File: config.mk
export PLATFORM = ihp-sg13g2
export DESIGN_NAME = cache_cpu_controller
export DESIGN_NICKNAME = d
export VERILOG_FILES = /design/src/rtl/cache_cpu_controller.sv
export SDC_FILE = /design/constraint.sdc
export NUM_CORES = 1
export LEC_CHECK = 0
export ABC_AREA = 1
export BUFFER_PORTS_ARGS = -buffer_cell sg13g2_buf_2
export CORE_MARGIN = 22
export CORE_UTILIZATION = 31
export CTS_CLUSTER_DIAMETER = 120
export DETAILED_ROUTE_END_ITERATION = 8
export PLACE_DENSITY_LB_ADDON = 0.05
export SLEW_MARGIN = 15
export SYNTH_ARGS = -nofsm -noshare
export SYNTH_HDL_FRONTEND = slang
export SYNTH_SLANG_ARGS = --single-unit
File: constraint.sdc
create_clock -name clock -period 1.8 [get_ports clock]
set_clock_uncertainty 0.2 [all_clocks]
set_input_delay 0.36 -clock clock [delete_from_list [all_inputs] [get_ports clock]]
set_output_delay 0.36 -clock clock [all_outputs]
set_load 0.02 [all_outputs]
File: src/rtl/cache_cpu_controller.sv
// CPU-side controller for a write-back MSI cache line store: serves hits locally,
// otherwise arbitrates for the bus, writes back a dirty victim, refills the line, or upgrades it.
module cache_cpu_controller #(
   parameter  int TAG_WIDTH     = 8,
   parameter  int INDEX_WIDTH   = 4,
   parameter  int OFFSET_WIDTH  = 2,
   parameter  int DATA_WIDTH    = 32,
   localparam int ADDRESS_WIDTH = TAG_WIDTH + INDEX_WIDTH + OFFSET_WIDTH
) (
   input  logic                     clock,
   input  logic                     reset,
   input  logic                     cpuRead,
   input  logic                     cpuWrite,
   input  logic [ADDRESS_WIDTH-1:0] cpuAddress,
   input  logic [DATA_WIDTH-1:0]    cpuDataIn,
   output logic [DATA_WIDTH-1:0]    cpuDataOut,
   output logic                     cpuDone,
   output logic [INDEX_WIDTH-1:0]   cacheIndex,
   output logic [OFFSET_WIDTH-1:0]  cacheOffset,
   output logic [TAG_WIDTH-1:0]     cacheTagIn,
   input  logic [TAG_WIDTH-1:0]     cacheTagOut,
   input  logic [1:0]               cacheStateOut,
   input  logic                     cacheHit,
   input  logic [DATA_WIDTH-1:0]    cacheDataOut,
   output logic                     cacheWriteTag,
   output logic                     cacheWriteState,
   output logic                     cacheWriteData,
   output logic [1:0]               cacheStateIn,
   output logic [DATA_WIDTH-1:0]    cacheDataIn,
   output logic                     busRequest,
   input  logic                     busGrant,
   output logic [1:0]               busCommand,
   output logic [ADDRESS_WIDTH-1:0] busAddress,
   output logic                     memRead,
   output logic                     memWrite,
   input  logic                     memAck,
   input  logic [DATA_WIDTH-1:0]    memDataIn,
   output logic [DATA_WIDTH-1:0]    memDataOut
);

   localparam logic [1:0] ST_INVALID  = 2'd0;
   localparam logic [1:0] ST_SHARED   = 2'd1;
   localparam logic [1:0] ST_MODIFIED = 2'd2;

   localparam logic [1:0] CMD_NONE    = 2'd0;
   localparam logic [1:0] CMD_READ    = 2'd1;
   localparam logic [1:0] CMD_READ_EX = 2'd2;
   localparam logic [1:0] CMD_INV     = 2'd3;

   typedef enum logic [2:0] {
      IDLE, HIT, WAIT_GRANT, WRITE_BACK, FILL, INVALIDATE, FINISH, DONE
   } state_t;

   state_t                  r_state;
   state_t                  w_next;
   logic [OFFSET_WIDTH-1:0] r_count;
   logic                    r_write;

   logic [TAG_WIDTH-1:0]    w_tag;
   logic [INDEX_WIDTH-1:0]  w_index;
   logic [OFFSET_WIDTH-1:0] w_offset;
   logic                    w_valid_hit;
   logic                    w_beat;
   logic                    w_last;
   logic [1:0]              w_cmd;
   logic                    w_memRead;
   logic                    w_memWrite;

   assign w_tag       = cpuAddress[ADDRESS_WIDTH-1 -: TAG_WIDTH];
   assign w_index     = cpuAddress[OFFSET_WIDTH +: INDEX_WIDTH];
   assign w_offset    = cpuAddress[OFFSET_WIDTH-1:0];
   assign w_valid_hit = cacheHit && (cacheStateOut == ST_SHARED || cacheStateOut == ST_MODIFIED);
   assign w_beat      = busGrant && memAck;
   assign w_last      = (r_count == '1);

   always_ff @(posedge clock or posedge reset) begin
      if (reset) begin
         r_state <= IDLE;
         r_count <= '0;
         r_write <= 1'b0;
      end else begin
         r_state <= w_next;
         if (r_state == IDLE)
            r_write <= cpuWrite;
         // counter wraps naturally to 0 after the last word, ready for the refill burst
         if ((r_state == WRITE_BACK || r_state == FILL) && w_beat)
            r_count <= r_count + 1'b1;
      end
   end

   always_comb begin
      w_next          = r_state;
      cpuDataOut      = '0;
      cpuDone         = 1'b0;
      cacheIndex      = w_index;
      cacheTagIn      = w_tag;
      cacheOffset     = w_offset;
      cacheWriteTag   = 1'b0;
      cacheWriteState = 1'b0;
      cacheWriteData  = 1'b0;
      cacheStateIn    = ST_INVALID;
      cacheDataIn     = cpuDataIn;
      busRequest      = 1'b0;
      w_cmd           = CMD_NONE;
      busAddress      = cpuAddress;
      w_memRead       = 1'b0;
      w_memWrite      = 1'b0;
      memDataOut      = cacheDataOut;
      case (r_state)
         IDLE: begin
            if (cpuWrite) begin
               if (w_valid_hit && cacheStateOut == ST_MODIFIED) begin
                  cacheWriteData = 1'b1;
                  w_next         = DONE;
               end else begin
                  w_next = WAIT_GRANT;
               end
            end else if (cpuRead) begin
               w_next = w_valid_hit ? DONE : WAIT_GRANT;
            end
         end
         HIT: w_next = DONE;
         WAIT_GRANT: begin
            busRequest = 1'b1;
            // a snooper may have changed the line while we waited, so decide only now
            if (busGrant) begin
               if (r_write && w_valid_hit && cacheStateOut == ST_SHARED)
                  w_next = INVALIDATE;
               else if (!w_valid_hit && cacheStateOut == ST_MODIFIED)
                  w_next = WRITE_BACK;
               else
                  w_next = FILL;
            end
         end
         WRITE_BACK: begin
            busRequest  = 1'b1;
            cacheOffset = r_count;
            busAddress  = {cacheTagOut, w_index, r_count};
            w_memWrite  = 1'b1;
            if (w_beat && w_last)
               w_next = FILL;
         end
         FILL: begin
            busRequest  = 1'b1;
            cacheOffset = r_count;
            busAddress  = {w_tag, w_index, r_count};
            w_cmd       = r_write ? CMD_READ_EX : CMD_READ;
            w_memRead   = 1'b1;
            cacheDataIn = memDataIn;
            if (w_beat) begin
               cacheWriteData = 1'b1;
               if (w_last)
                  w_next = FINISH;
            end
         end
         INVALIDATE: begin
            busRequest = 1'b1;
            w_cmd      = CMD_INV;
            w_next     = FINISH;
         end
         FINISH: begin
            busRequest      = 1'b1;
            cacheWriteTag   = 1'b1;
            cacheWriteState = 1'b1;
            cacheStateIn    = r_write ? ST_MODIFIED : ST_SHARED;
            cacheWriteData  = r_write;
            w_next          = DONE;
         end
         DONE: begin
            cpuDone    = 1'b1;
            cpuDataOut = cacheDataOut;
            w_next     = IDLE;
         end
         default: w_next = IDLE;
      endcase
      // a write-hit in IDLE must not reach the cache while reset is held
      if (reset)
         cacheWriteData = 1'b0;
   end

   assign busCommand = busGrant ? w_cmd : CMD_NONE;
   assign memRead    = w_memRead && busGrant;
   assign memWrite   = w_memWrite && busGrant;

endmodule
* Yosys cells after proc, flatten, opt, wreduce, memory -nomap -nowiden
Index checks and enable logic that the tools add are counted.
** Word-level totals
- Word-level logic and storage cells :: 66
- Bits in registers :: 6
- Bits of input ports :: 127
- Output and inout bits :: 135
** Operators by class
- Reductions and logical operators :: 18
- Eq/ne operators :: 15
- Muxes and demuxes :: 29
- Add/subtract/negate cells :: 1
** Operators by type and width (count)
- $mux 32 :: 2
- $mux 3 :: 10
- $pmux 14 s2 :: 1
- $pmux 3 s7 :: 1
- $eq 3x3->1 const B :: 4
- $logic_and 1x1->1 :: 10
- $mux 1 :: 9
- $mux 2 :: 4
- $eq 3x2->1 const B :: 2
- $ne 2x2->1 const B :: 3
- $reduce_and 5->1 :: 1
- $reduce_or 5->1 :: 1
- $eq 2x2->1 const B :: 2
- $pmux 2 s2 :: 1
- $reduce_or 2->1 :: 2
- $eq 3x1->1 const B :: 1
- $logic_not 3->1 :: 1
- $ne 3x3->1 const B :: 1
- $pmux 1 s3 :: 1
- $add 2x1->2 const B :: 1
- $eq 2x1->1 const B :: 1
- $logic_or 1x1->1 :: 2
- $ne 2x1->1 const B :: 1
- $logic_not 1->1 :: 1

* Longest topological paths before layout
Gate-level depths: netlist of run 1.
- Word-level depth :: 9
- Depth in mapped cells :: 9
- Mapped depth without buffers :: 8

* Worst setup path after synthesis of run 1
Ideal clock, no wire load.
- Kind :: register to output
- Start point :: register r_state[1]
- End point :: output port cacheWriteData
- Required time :: 1.240 ns
- Path slack :: 0.195 ns
- Arrival :: 1.045 ns
- Stages on the path, launching flop included :: 7
- Path through :: dfrbpq_1 -> inv_8 -> nor3_1 -> nand2_1 -> inv_1 -> nor3_1 -> nor2_1
** On the way
- Longest elaborated chain between the ends :: 3
- Elaborated cells on any way between the ends :: 5
- Those cells by class :: 2 x eq/ne; 2 x mux; 1 x reduce/logical
** RTL lines
- start, declared :: line 54 : state_t r_state;
- start signal, assigned :: line 82 : r_state <= w_next;
- $eq 3x3->1 or $logic_not 3->1 (tied branches) :: line 109 : case (r_state)
- $pmux 1 s3 (*) :: line 109
- $mux 1 (*) :: line 177 : if (reset)
- end, declared :: line 27 : output logic cacheWriteData,
Mark *: on every way between the ends. The rest lies on a longest branch, timed or not.

* Worst setup path in the final report of run 1
- Start point :: register r_state[1]
- End point :: output port cacheDataIn[12]
** On the way
- Longest elaborated chain between the ends :: 2
** RTL lines
- $eq 3x3->1 :: line 109
- $mux 32 :: line 109
- end, declared :: line 29 : output logic [DATA_WIDTH-1:0] cacheDataIn,
No other way between the ends.

==> metrics.cfg, run 1 <==
[clock_tree]
clkSlewWorstSetupHoldPaths_ns = 0.03
cts_setup_buffers = 0
cts_tree = built
cts_buffers = 3
insertion_delay_ns = 0.16
clk_path_buf_depth = 2
ctsHoldBuffers = 0
root_buffer = buf_4
clock-sinks = 6
htree_num_levels = 1

[timing]
final_max_slew_viol_count = 0
rsz0062_at_grt = no
finalSetupViolCount = 0
finalWorstSetupSlack_ns = 0.104
setup-tns-final_ns = 0
finalHoldViolCount = 0
min_period_ns = 1.70
finalCritPeriodShare_pct = 94.2
max_freq_ghz = 0.590
drv_fanout = 0
timing.hold.ws_ns = 0.0926
slew_headroom_pct = 90.5
worst_slew_pin_slew_ns = 0.238

[outcome]
status = complete, no violations

[cells_and_area]
nets = 553
multi_input_area_um2 = 1620
finish.utilization_pct = 56.9
syn_to_final_growth_pct = 77.0
n_fill_cell = 459
regArea_um2 = 298
insertedDiodeCount = 0
drive_above_1_share_pct = 66.3

[setup_path]
worstReg2RegStart = r_state[2]
worstPathRequired_ns = 1.24
critPathLaunchType = flip-flop
path_buf_inv = 3
critPathArrivalTime_ns = 1.14
cpPeakStageDelay_ns = 0.25
critical-path-top-delay-family = buffers and inverters
crit_type = reg2out
crit_top_cell = buf_2
crit_path_max_fanout = 8
cp_cell_sequence = nor2_2 > nand2_2 > buf_4 > buf_2 > mux2_1 > buf_2
critPathLaunch = r_state[1]
end_kind = primary output
cp_slowest_cell = dfrbpq_2

[synthesis]
synthCells = 218
yosys.cell_types.count = 25
ys_ff_latch = 6
synth_commonest_cells = buf_1, mux2_1, nor2b_1, nand2_1
yosysWarnings = 1
synth_area_leaders = mux2_1, buf_1, nor2b_1, dfrbpq_1, mux2_2
netlist_area_um2 = 2510
ys_seq_area_share_pct = 11.7
synthDominantAreaCellType = mux2_1
synth_nets = 345
synth_most_common_cell = buf_1
postSynthAreaPerCell_um2 = 11.5
synth-main-ff-cell = dfrbpq_1
yosysTopAreaCellShare_pct = 23.9

[floorplanning]
placementRows = 23
core_um2 = 7800
die_area_um2 = 17900
ioPinCount = 262
die_w_um = 134
die_h_um = 134
taps = 0
start_util_pct = 32.1

[grt]
grt_pass1_vias = 2090
grt_pass1_wl_um = 17000
use_metal2_pct = 18.0
gr-usage-metal3_pct = 18.4
antenna_found_initial = 0
grt_usage_pct = 9.16
grt_max_degree = 9
use_metal4_pct = 0
grt-ovfl-total = 0
grt-busiest-layer = Metal3

[placed_design]
place_hpwl_um = 12300
routabilityCongestion = 0.672
portBuffers = 249
dpl_worst_slack_ns = 0.133

[detailed_routing]
ant_nets = 0
drc_errors = 0
detail_route.first_pass.iterations = 4
vias = 1917
wire_per_inst_um = 30.9
wirelength_um = 13100
drt_iter0_drc = 102
viasPerCell = 4.52

[job]
maxCapViolCount = 0

[min_path]
min_from = r_count[1]
worst_hold_path_type = reg2reg

[power_and_ir_drop]
p_leak_nw = 249
vdd_drop_max_mv = 3.20
power_density_nw_per_um2 = 460

==> report_power, final <==
part	switching, W	internal [W]
sequential	0.0000568	0.000282
clock	0.0000323	0.0000607
combinational	0.000881	0.000731
total	0.000970	0.00107
==> through the flow <==
stage | cells | power [W] | cell area [um^2]
3_5_place_dp | 421 | 0.00195 | 4390
3_3_place_gp | 421 | 0.00195 | 4390
6_report | 424 | 0.00204 | 4440
5_1_grt | 424 | 0.00217 | 4440
2_1_floorplan | 218 | 0.00140 | 2510
4_1_cts | 424 | 0.00206 | 4430
==> cells by family after synthesis <==
logic type / share of synthesized area (%)
buffers and inverters: 23.8
multiplexers: 31.0
AND/OR/NAND/NOR: 28.4
AO/OA/AOI/OAI: 3.84
XOR/XNOR: 1.16
flip-flops: 11.7
==> final cells by class <==
type	count	area share, %
Inverter	16	2.45
Sequential cell	6	6.70
Clock buffer	3	0.981
Multi-Input combinational cell	137	36.5
Timing Repair Buffer	262	53.4
==> per-layer routing <==
metal	vias up	wire (um)
Metal5	-	0
Metal4	0	57
Metal3	8	7500
Metal2	848	5560
Metal1	1061	-
==> path summary, 6_finish.rpt <==
| check | cells after the start | slack [ns] | endpoint |
|---|---|---|---|
| worst min register to register | 1 | 0.09 | r_count[1] |
| worst min-delay path | 1 | 0.09 | r_count[1] |
| max in group asynchronous | 2 | 1.04 | r_count[1] |
| worst max register to register | 8 | 0.58 | r_state[2] |
| worst max-delay path | 6 | 0.10 | cacheDataIn[12] |
| min in group asynchronous | 2 | 0.34 | r_state[0] |
==> registers in the layout (all words and copies together), names as in the netlist <==
name and count:
r_write 1, r_count 2, r_state 3
==> placed cells by master, fill, tap and decap left out, drive strengths merged <==
cell type  synthesis  routed
and2               1       1
o21ai              5       5
inv               16      16
nor2b             33      33
buf               59     265
mux2              42      42
nor2              16      16
nand3              5       5
nand4              1       1
nand2             21      21
nand2b             2       2
dfrbpq             6       6
xor2               2       2
a21oi              5       5
nor3               4       4
==> timing repair <==
item | CTS | global route
gates cloned | 0 | 0
gates resized for setup | 2 | 2
hold endpoints to repair | 0 | 0
endpoints found under the setup margin | 25 | 31
Note: power is estimated with default switching activity, not from simulation.
==> run 2: changes to the inputs <==
--- a/config.mk
+++ b/config.mk
@@ -5,13 +5,13 @@
 export SDC_FILE = /design/constraint.sdc
 export NUM_CORES = 1
 export LEC_CHECK = 0
-export ABC_AREA = 1
+export ABC_AREA = 0
 export BUFFER_PORTS_ARGS = -buffer_cell sg13g2_buf_2
 export CORE_MARGIN = 22
-export CORE_UTILIZATION = 31
+export CORE_UTILIZATION = 32
 export CTS_CLUSTER_DIAMETER = 120
 export DETAILED_ROUTE_END_ITERATION = 8
-export PLACE_DENSITY_LB_ADDON = 0.05
+export PLACE_DENSITY = 0.9
 export SLEW_MARGIN = 15
 export SYNTH_ARGS = -nofsm -noshare
 export SYNTH_HDL_FRONTEND = slang
==> run 2 against run 1 <==
Sequential power is 4% lower; core utilization up 0.69 points; power is 2.0% higher; flip-flop and latch count unchanged; clock power decreased by 0.6%; sequential share of layout area barely moved; synthesized cell count fell by 5.0%; first-iteration DRC count grew 15%; critical path depth is 1 lower; die area down 1.9%.
==> metrics.cfg, run 2 <==
[placed_design]
routabilityCongestion = 0.681  ; +1.3%
dpl_worst_slack_ns = 0.173  ; +0.0394 ns
portBuffers = 249  ; unchanged
place_hpwl_um = 12600  ; +2.3%

[setup_path]
cpPeakStageDelay_ns = 0.23  ; -0.02 ns
crit_type = reg2out
cp_cell_sequence = nand2b_2 > nor2_2 > buf_1 > mux2_1 > buf_2
crit_path_max_fanout = 8  ; unchanged
cp_slowest_cell = buf_1
worstPathRequired_ns = 1.24  ; about the same
path_buf_inv = 2  ; -1
critical-path-top-delay-family = buffers and inverters
critPathLaunchType = flip-flop
end_kind = primary output
critPathArrivalTime_ns = 1.17  ; +0.03 ns

[cells_and_area]
regMostFlops = r_state
drive_above_1_share_pct = 64.4  ; -1.9 points
insertedDiodeCount = 0  ; unchanged
layout_commonest_cell = buf_2
nets = 542  ; -2.0%
finish.utilization_pct = 57.6  ; +0.69 points
syn_to_final_growth_pct = 75.8
largestRegisters = r_state: 3 flops, r_count: 2 flops, r_write: 1 flops
largest_reg_flops = 3  ; unchanged
final_cell_mix = buf_2, mux2_1, and2_1, buf_1

[timing]
slew_headroom_pct = 88.7  ; -1.8 points
setup-tns-final_ns = 0  ; unchanged
drv_fanout = 0  ; unchanged
rsz0062_at_grt = no
max_freq_ghz = 0.577  ; -2.1%
finalWorstSetupSlack_ns = 0.0680  ; -0.0364 ns
finalCritPeriodShare_pct = 96.2  ; +2.0 points
finalSetupViolCount = 0  ; unchanged
min_period_ns = 1.73  ; +0.0364 ns
worst_slew_pin_slew_ns = 0.284  ; +0.0456 ns
finalHoldViolCount = 0  ; unchanged
final_max_slew_viol_count = 0  ; unchanged

[clock_tree]
cts_buffers = 3  ; unchanged
clk_path_buf_depth = 2  ; unchanged
htree_num_levels = 1  ; unchanged
root_buffer = buf_4
clock-sinks = 6  ; unchanged
insertion_delay_ns = 0.16  ; about the same
ctsHoldBuffers = 0  ; unchanged
clkSlewWorstSetupHoldPaths_ns = 0.03  ; about the same
cts_tree = built

[floorplanning]
taps = 0  ; unchanged
die_h_um = 133  ; -0.96%
placementRows = 23  ; unchanged
core_um2 = 7680  ; -1.6%
die_area_um2 = 17600  ; -1.9%
ioPinCount = 262  ; unchanged
die_w_um = 133  ; -0.96%
start_util_pct = 32.8  ; +0.62 points

[grt]
antenna_found_initial = 0  ; unchanged
grt_usage_pct = 9.75  ; +0.59 points
grt_pass1_vias = 2072  ; -0.86%
grt_max_degree = 9  ; unchanged
grt-ovfl-total = 0  ; unchanged
grt_pass1_wl_um = 18000  ; +5.5%

[power_and_ir_drop]
pwr-share-clk_pct = 4.4  ; -0.2 points
power_density_nw_per_um2 = 471  ; +2.4%
p_sw_share_pct = 46.9  ; -0.56 points
vdd_drop_max_mv = 8.11  ; +150%
p_seq_share_pct = 15.6  ; -1.0 points
switchingPower_w = 0.000977  ; +0.76%
p_leak_nw = 241  ; -3.5%
intPower_w = 0.00111  ; +3.0%
p_comb_share_pct = 79.9  ; +1.0 points

[synthesis]
synth-main-ff-cell = dfrbpq_1
synth_nets = 334  ; -3.2%
yosys.cell_types.count = 29  ; +16%
ys_seq_area_share_pct = 11.7  ; -0.033 points
netlist_area_um2 = 2510  ; +0.29%
yosysWarnings = 1  ; unchanged
synthDominantAreaCellType = mux2_1
synthCells = 207  ; -5.0%
yosysTopAreaCellShare_pct = 29.6  ; +5.7 points
synth_area_leaders = mux2_1, buf_1, and2_1, dfrbpq_1, buf_8
synth_commonest_cells = buf_1, mux2_1, and2_1, inv_1, nor2_1
ys_ff_latch = 6  ; unchanged
synth_most_common_cell = buf_1
postSynthAreaPerCell_um2 = 12.1  ; +5.6%

[detailed_routing]
drt_iter0_drc = 117  ; +15%
wire_per_inst_um = 32.6  ; +5.4%
wirelength_um = 13500  ; +2.6%
viasPerCell = 4.90  ; +8.3%
vias = 2023  ; +5.5%
detail_route.first_pass.iterations = 4  ; unchanged
ant_nets = 0  ; unchanged
drc_errors = 0  ; unchanged

[min_path]
worst_hold_path_type = reg2reg

[outcome]
status = complete, no violations

[job]
maxCapViolCount = 0  ; unchanged

run 2: path summary, 6_finish.rpt:
path | start | to | slack [ns] | cells past startpoint
min in group asynchronous | reset | r_state[2] | 0.35 | 2
max in group asynchronous | reset | r_count[1] | 1.03 | 2
max reg2reg | r_state[1] | r_state[1] | 0.53 | 5
max | r_state[0] | cacheDataIn[21] | 0.07 | 5
min | r_count[1] | r_count[1] | 0.10 | 1
min reg2reg | r_count[1] | r_count[1] | 0.10 | 1
run 2: stage by stage:
| step | instances | instance area, um^2 | hold WS, ns | total power [W] |
|---|---|---|---|---|
| after floorplan | 207 | 2510 | 0.0703 | 0.00142 |
| after global placement | 409 | 4340 | 0.0828 | 0.00191 |
| after detailed placement | 409 | 4340 | 0.0955 | 0.00196 |
| after CTS | 412 | 4390 | 0.104 | 0.00206 |
| after global routing | 413 | 4420 | 0.120 | 0.00220 |
| final | 413 | 4420 | 0.102 | 0.00208 |
run 2: cell type report:
| cell class | count | area (um^2) |
|---|---|---|
| Clock buffer | 3 | 43.5 |
| Fill cell | 445 | 3260 |
| Inverter | 8 | 45.4 |
| Multi-Input combinational cell | 132 | 1640 |
| Sequential cell | 6 | 298 |
| Timing Repair Buffer | 264 | 2400 |
run 2: kinds of logic after synthesis:
group	share of synthesized area, %
compound gates	5.70
simple gates	27.1
mux	31.2
flops	11.7
xor+xnor	1.15
buf+inv	23.2
run 2: layer usage:
metal,track usage (%),routed length [um],up-vias
Metal5,0,0,-
Metal4,0.187,286,0
Metal3,17.0,6860,49
Metal2,22.3,6320,914
Metal1,-,-,1060
run 2: repair_timing:
action,in CTS,in global routing
setup endpoints to repair,4,61
setup buffers,0,1
resized for setup,2,6
run 2: power by group through the flow:
stage	registers, W	clock network, W	logic (W)
2_1_floorplan	0.000299	0	0.00113
3_3_place_gp	0.000318	0	0.00160
3_5_place_dp	0.000322	0	0.00163
4_1_cts	0.000320	0.0000949	0.00164
5_1_grt	0.000331	0.000100	0.00177
6_report	0.000326	0.0000926	0.00166
